[src/rtl/segment_scroll_display.sv]
// Two-digit active-low 7-segment scroller over a 4-character ASCII word.
// Ports: i_Clk, i_Rst_n, i_Character[31:0], i_Load, i_Hold -> o_Segment1/2[6:0], o_Wrap, o_Active.
// Optional macro SEG_CHANGE_LOAD_EN: reload whenever i_Character differs from the held buffer.
module segment_scroll_display #(
  parameter int SCROLL_TICKS = 25000000
) (
  input  logic        i_Clk,
  input  logic        i_Rst_n,
  input  logic [31:0] i_Character,
  input  logic        i_Load,
  input  logic        i_Hold,
  output logic [6:0]  o_Segment1,
  output logic [6:0]  o_Segment2,
  output logic        o_Wrap,
  output logic        o_Active
);

  localparam int CW = (SCROLL_TICKS > 2) ? $clog2(SCROLL_TICKS) : 1;
  localparam logic [CW-1:0] TERM = CW'(SCROLL_TICKS - 1);
  localparam logic [6:0] BLANK = 7'h7F;

  typedef enum logic {
    S_IDLE,
    S_SHOW
  } state_e;

  state_e        state_q, state_d;
  logic [31:0]   buf_q, buf_d;
  logic [1:0]    pos_q, pos_d;
  logic [CW-1:0] cnt_q, cnt_d;
  logic          wev_q, wev_d;
  logic [6:0]    seg1_q, seg1_d;
  logic [6:0]    seg2_q, seg2_d;
  logic          wrap_q, wrap_d;
  logic          act_q, act_d;

  logic          load;
  logic [1:0]    idx1, idx2;

  function automatic logic [7:0] char_at(
    input logic [31:0] w,
    input logic [1:0]  i
  );
    logic [7:0] c;
    c = 8'h20;
    unique case (i)
      2'd3: c = w[31:24];
      2'd2: c = w[23:16];
      2'd1: c = w[15:8];
      2'd0: c = w[7:0];
      default: c = 8'h20;
    endcase
    return c;
  endfunction

  function automatic logic [6:0] glyph(
    input logic [7:0] c
  );
    logic [6:0] g;
    g = 7'h3F;
    case (c)
      8'h30: g = 7'h40;
      8'h31: g = 7'h79;
      8'h32: g = 7'h24;
      8'h33: g = 7'h30;
      8'h34: g = 7'h19;
      8'h35: g = 7'h12;
      8'h36: g = 7'h02;
      8'h37: g = 7'h78;
      8'h38: g = 7'h00;
      8'h39: g = 7'h10;
      8'h41: g = 7'h08;
      8'h42: g = 7'h03;
      8'h43: g = 7'h46;
      8'h44: g = 7'h21;
      8'h45: g = 7'h06;
      8'h46: g = 7'h0E;
      8'h20: g = 7'h7F;
      default: g = 7'h3F;
    endcase
    return g;
  endfunction

`ifdef SEG_CHANGE_LOAD_EN
  // Equal word never reloads, so a steady upstream does not restart the scroll.
  assign load = i_Load | (i_Character != buf_q);
`else
  assign load = i_Load;
`endif

  always_comb begin
    state_d = state_q;
    buf_d   = buf_q;
    pos_d   = pos_q;
    cnt_d   = cnt_q;
    wev_d   = 1'b0;
    unique case (state_q)
      S_IDLE: begin
        if (load) begin
          buf_d   = i_Character;
          pos_d   = 2'd0;
          cnt_d   = '0;
          state_d = S_SHOW;
        end
      end
      S_SHOW: begin
        // Load beats terminal count: restart from position 0, no wrap.
        if (load) begin
          buf_d = i_Character;
          pos_d = 2'd0;
          cnt_d = '0;
        end else if (!i_Hold) begin
          if (cnt_q == TERM) begin
            cnt_d = '0;
            pos_d = pos_q + 2'd1;
            wev_d = (pos_q == 2'd3);
          end else begin
            cnt_d = cnt_q + CW'(1);
          end
        end
      end
      default: state_d = S_IDLE;
    endcase
  end

  // 2-bit arithmetic gives the circular window for free.
  assign idx1 = 2'd3 - pos_q;
  assign idx2 = 2'd3 - (pos_q + 2'd1);

  always_comb begin
    seg1_d = BLANK;
    seg2_d = BLANK;
    act_d  = 1'b0;
    wrap_d = wev_q;
    if (state_q == S_SHOW) begin
      seg1_d = glyph(char_at(buf_q, idx1));
      seg2_d = glyph(char_at(buf_q, idx2));
      act_d  = 1'b1;
    end
  end

  always_ff @(posedge i_Clk or negedge i_Rst_n) begin
    if (!i_Rst_n) begin
      state_q <= S_IDLE;
      buf_q   <= 32'h20202020;
      pos_q   <= 2'd0;
      cnt_q   <= '0;
      wev_q   <= 1'b0;
      seg1_q  <= BLANK;
      seg2_q  <= BLANK;
      wrap_q  <= 1'b0;
      act_q   <= 1'b0;
    end else begin
      state_q <= state_d;
      buf_q   <= buf_d;
      pos_q   <= pos_d;
      cnt_q   <= cnt_d;
      wev_q   <= wev_d;
      seg1_q  <= seg1_d;
      seg2_q  <= seg2_d;
      wrap_q  <= wrap_d;
      act_q   <= act_d;
    end
  end

  assign o_Segment1 = seg1_q;
  assign o_Segment2 = seg2_q;
  assign o_Wrap     = wrap_q;
  assign o_Active   = act_q;

endmodule

[config.mk]
export PLATFORM = asap7
export DESIGN_NAME = segment_scroll_display
export DESIGN_NICKNAME = d
export VERILOG_FILES = /design/src/rtl/segment_scroll_display.sv
export SDC_FILE = /design/constraint.sdc
export NUM_CORES = 1
export LEC_CHECK = 0
export ABC_CLOCK_PERIOD_IN_PS = 920
export BUFFER_PORTS_ARGS = -buffer_cell BUFx2_ASAP7_75t_R
export CAP_MARGIN = 0
export CORE_MARGIN = 2
export CORE_UTILIZATION = 50
export CORNER = WC
export CTS_CLUSTER_DIAMETER = 20
export DETAILED_ROUTE_END_ITERATION = 8
export MAX_ROUTING_LAYER = M5
export PLACE_DENSITY = 0.75
export SYNTH_ARGS = -nofsm -noshare
export SYNTH_HDL_FRONTEND = slang
export SYNTH_SLANG_ARGS = --single-unit
export TNS_END_PERCENT = 50
[constraint.sdc]
# times in ps, capacitances in fF
create_clock -name i_Clk -period 920 [get_ports i_Clk]
set_input_delay 0 -clock i_Clk [delete_from_list [all_inputs] [get_ports i_Clk]]
set_output_delay 0 -clock i_Clk [all_outputs]
set_load 1 [all_outputs]
==> flow_summary.yaml <==
timing:
  finalCriticalPeriod_ps: 665
  finalMaxSlewViolations: 0
  skew_ps: 7.65
  setup_violations: 0
  rsz0062_at_grt: "false"
  final_hold_viol_count: 0
  period_share: 0.723
  slew_headroom: 0.141
  worst_pin_slew_ps: 275
  fmax_mhz: 1500
  fin_tns_setup_ps: 0
clocking:
  root_buffer: "BUFx4"
  htree_levels: 3
  cts_buffer_depth: 2
  cts_tree: "done"
  clk-insertion-delay-late_ps: 95
  clkTransAtPathRegs_ps: 37
  postCtsHoldBufs: 102
  numCtsBuffers: 9
  cts_num_sinks: 77
  postCtsSetupBuffers: 0
grt:
  grt_max_degree: 44
  overflow: 0
  grt_pass1_vias: 4939
  grt_usage: 0.0867
  grt_pass1_wl_mm: 2.32
power_and_ir_drop:
  peakVddDrop_uv: 791
  p_leak_nw: 884
  p_per_area_nw_per_um2: 1770
yosys:
  synth_largest_area_cell: "DFFASRHQNx1"
  synth_area_um2: 72.5
  netlist_instances: 493
  syn_area_per_cell_um2: 0.147
  synth_area_leaders: "DFFASRHQNx1, AO211x2, AND2x2"
  yosys_warnings: 1
  ys_ff_latch: 77
  synthDistinctLibCells: 32
  synth_top_area_frac: 0.403
  yosysSeqAreaShare: 0.403
outcome:
  outcome: "finished, final reports clean"
finish:
  finalInstanceArea_um2: 89.5
  fin_util: 0.628
  num-nets-final: 745
  nFillCells: 659
  drive_gt1_frac: 0.427
  area.growth.synth_to_final_pct: 23.4
  diodes: 0
  final_cells: 802
place:
  dp.cells: 684
  post_dp_cell_area_um2: 80.1
  finalWeightedCongestion: 0.649
  hpwl_mm: 1.01
  portBuffers: 51
die:
  die_y_um: 16.0
  die_w_um: 16.0
  start_util: 0.509
  io_pins: 52
  fp.dieArea_um2: 257
  core_um2: 142
  num_rows: 44
critical_path:
  required_ps: 985
  worstSetupStartpointType: "flop"
  end_kind: "flop"
  cp_max_fo: 43
  path_class: "flop to flop"
  cp.arrival_ps: 730
routing:
  drt_iter0_drc: 116
  wl_m3_um: 693
  wl_m2_um: 553
  drt.antenna.violating_nets: 0
  vias: 5375
  drc: 0
  totalWireLength_mm: 1.42
  drtPass1Iterations: 4
  wl_m4_um: 126
  wl_per_cell_um: 1.77
  viasPerCell: 6.70
worst_hold_path:
  hold_path_class: "primary input to flop"
flow_run:
  cap_viol_max_count: 0
[final cells by class]
class / instances / area (um^2) / share of cell area
clock inverter: 3 / 0.306 / 0.00342
sequential: 77 / 29.2 / 0.326
tie: 77 / 3.37 / 0.0376
tap: 88 / 2.57 / 0.0287
inverter: 35 / 1.55 / 0.0173
clock buffer: 13 / 1.57 / 0.0176
timing repair buffer: 158 / 11.6 / 0.130
multi-input combinational: 351 / 39.3 / 0.439
[layout by cell type, fill, tap and decap left out, drive strengths merged]
| cell type | instances |
|---|---|
| OR3 | 11 |
| NAND2 | 38 |
| AO211 | 27 |
| INV | 38 |
| TIEHI | 77 |
| AOI22 | 2 |
| AND3 | 32 |
| OR2 | 14 |
| AO21 | 43 |
| DFFASRHQN | 77 |
| OAI21 | 6 |
| OR4 | 6 |
| AO221 | 6 |
| OA21 | 7 |
| NAND3 | 2 |
| AO22 | 1 |
| NOR2 | 29 |
| AND2 | 51 |
| AO32 | 5 |
| BUF | 171 |
| XNOR2 | 3 |
| XOR2 | 6 |
| NOR3 | 4 |
| OR5 | 7 |
| AND5 | 4 |
| OA211 | 20 |
| AND4 | 11 |
| OA31 | 1 |
| AOI211 | 15 |
[state kept, by name, summed over array words and instances (netlist names)]
signal	count
o_Segment2	7
pos_q	2
state_q	1
o_Segment1	7
wev_q	1
cnt_q	25
o_Active	1
buf_q	32
o_Wrap	1
[critical path, stage by stage (launching register included)]
cell         delay (ps)
DFFASRHQNx1         104
BUFx2               107
AND2x2               66
AO211x2              41
NAND2x1              60
XNOR2x2              72
AO32x1               55
AOI211x1             59
AO221x1              60
[cell usage after synthesis, drive strengths merged]
cell       instances
AND4              11
NOR2              29
XNOR2              3
OA21               7
AO21              43
AND5               4
OAI21              6
OR5                7
AO22               1
OR4                6
OA31               1
TIEHI              1
DFFASRHQN         77
AO32               5
NOR3               4
NAND3              2
AO211             27
OR3               11
AO221              6
AND3              32
AND2              51
AOI22              2
BUF               29
OA211             20
AOI211            15
NAND2             38
INV               35
XOR2               6
OR2               14
[cell families (layout without fill, tap and decap cells)]
group / after synthesis / in the layout / share of synthesized area
flops: 77 / 77 / 0.403
xor+xnor: 9 / 9 / 0.0199
other cells: 1 / 77 / 0.000603
simple gates: 209 / 209 / 0.267
buf+inv: 64 / 209 / 0.0545
compound gates: 133 / 133 / 0.256
[final timing paths]
check | startpoint | endpoint | slack (ps) | cells after the start
hold reg to reg | wev_q | o_Wrap | 70 | 1
hold / removal | i_Load | wev_q | 8 | 4
setup reg to reg | pos_q[0] | o_Segment2[3] | 255 | 8
min in group asynchronous | i_Rst_n | cnt_q[22] | 16 | 6
max in group asynchronous | i_Rst_n | buf_q[21] | 789 | 5
setup / recovery | pos_q[0] | o_Segment2[3] | 255 | 8
[through the flow]
step                      power (mW)  worst slack [ps]  hold WS (ps)
after floorplan               0.0917               291         -42.8
after global placement        0.0986               271          34.7
after detailed placement      0.0991               260          35.1
after CTS                      0.158               256          2.48
after global routing           0.164               236         0.706
final                          0.158               255          8.06
[per-layer routing]
metal	share of wire	track usage	vias to the layer above
M1	-	-	2109
M2	0.39	0.154	2916
M3	0.49	0.128	311
M4	0.089	0.0196	39
M5	0.031	0.0231	0
M6	0	-	0
M7	0	-	-
[where the power goes]
| group | internal (mW) | leakage (nW) | switching [mW] |
|---|---|---|---|
| combinational | 0.0206 | 676 | 0.0190 |
| sequential | 0.0602 | 175 | 0.00387 |
| clock | 0.0262 | 32.9 | 0.0272 |
Power figures use the tool's default switching activity.
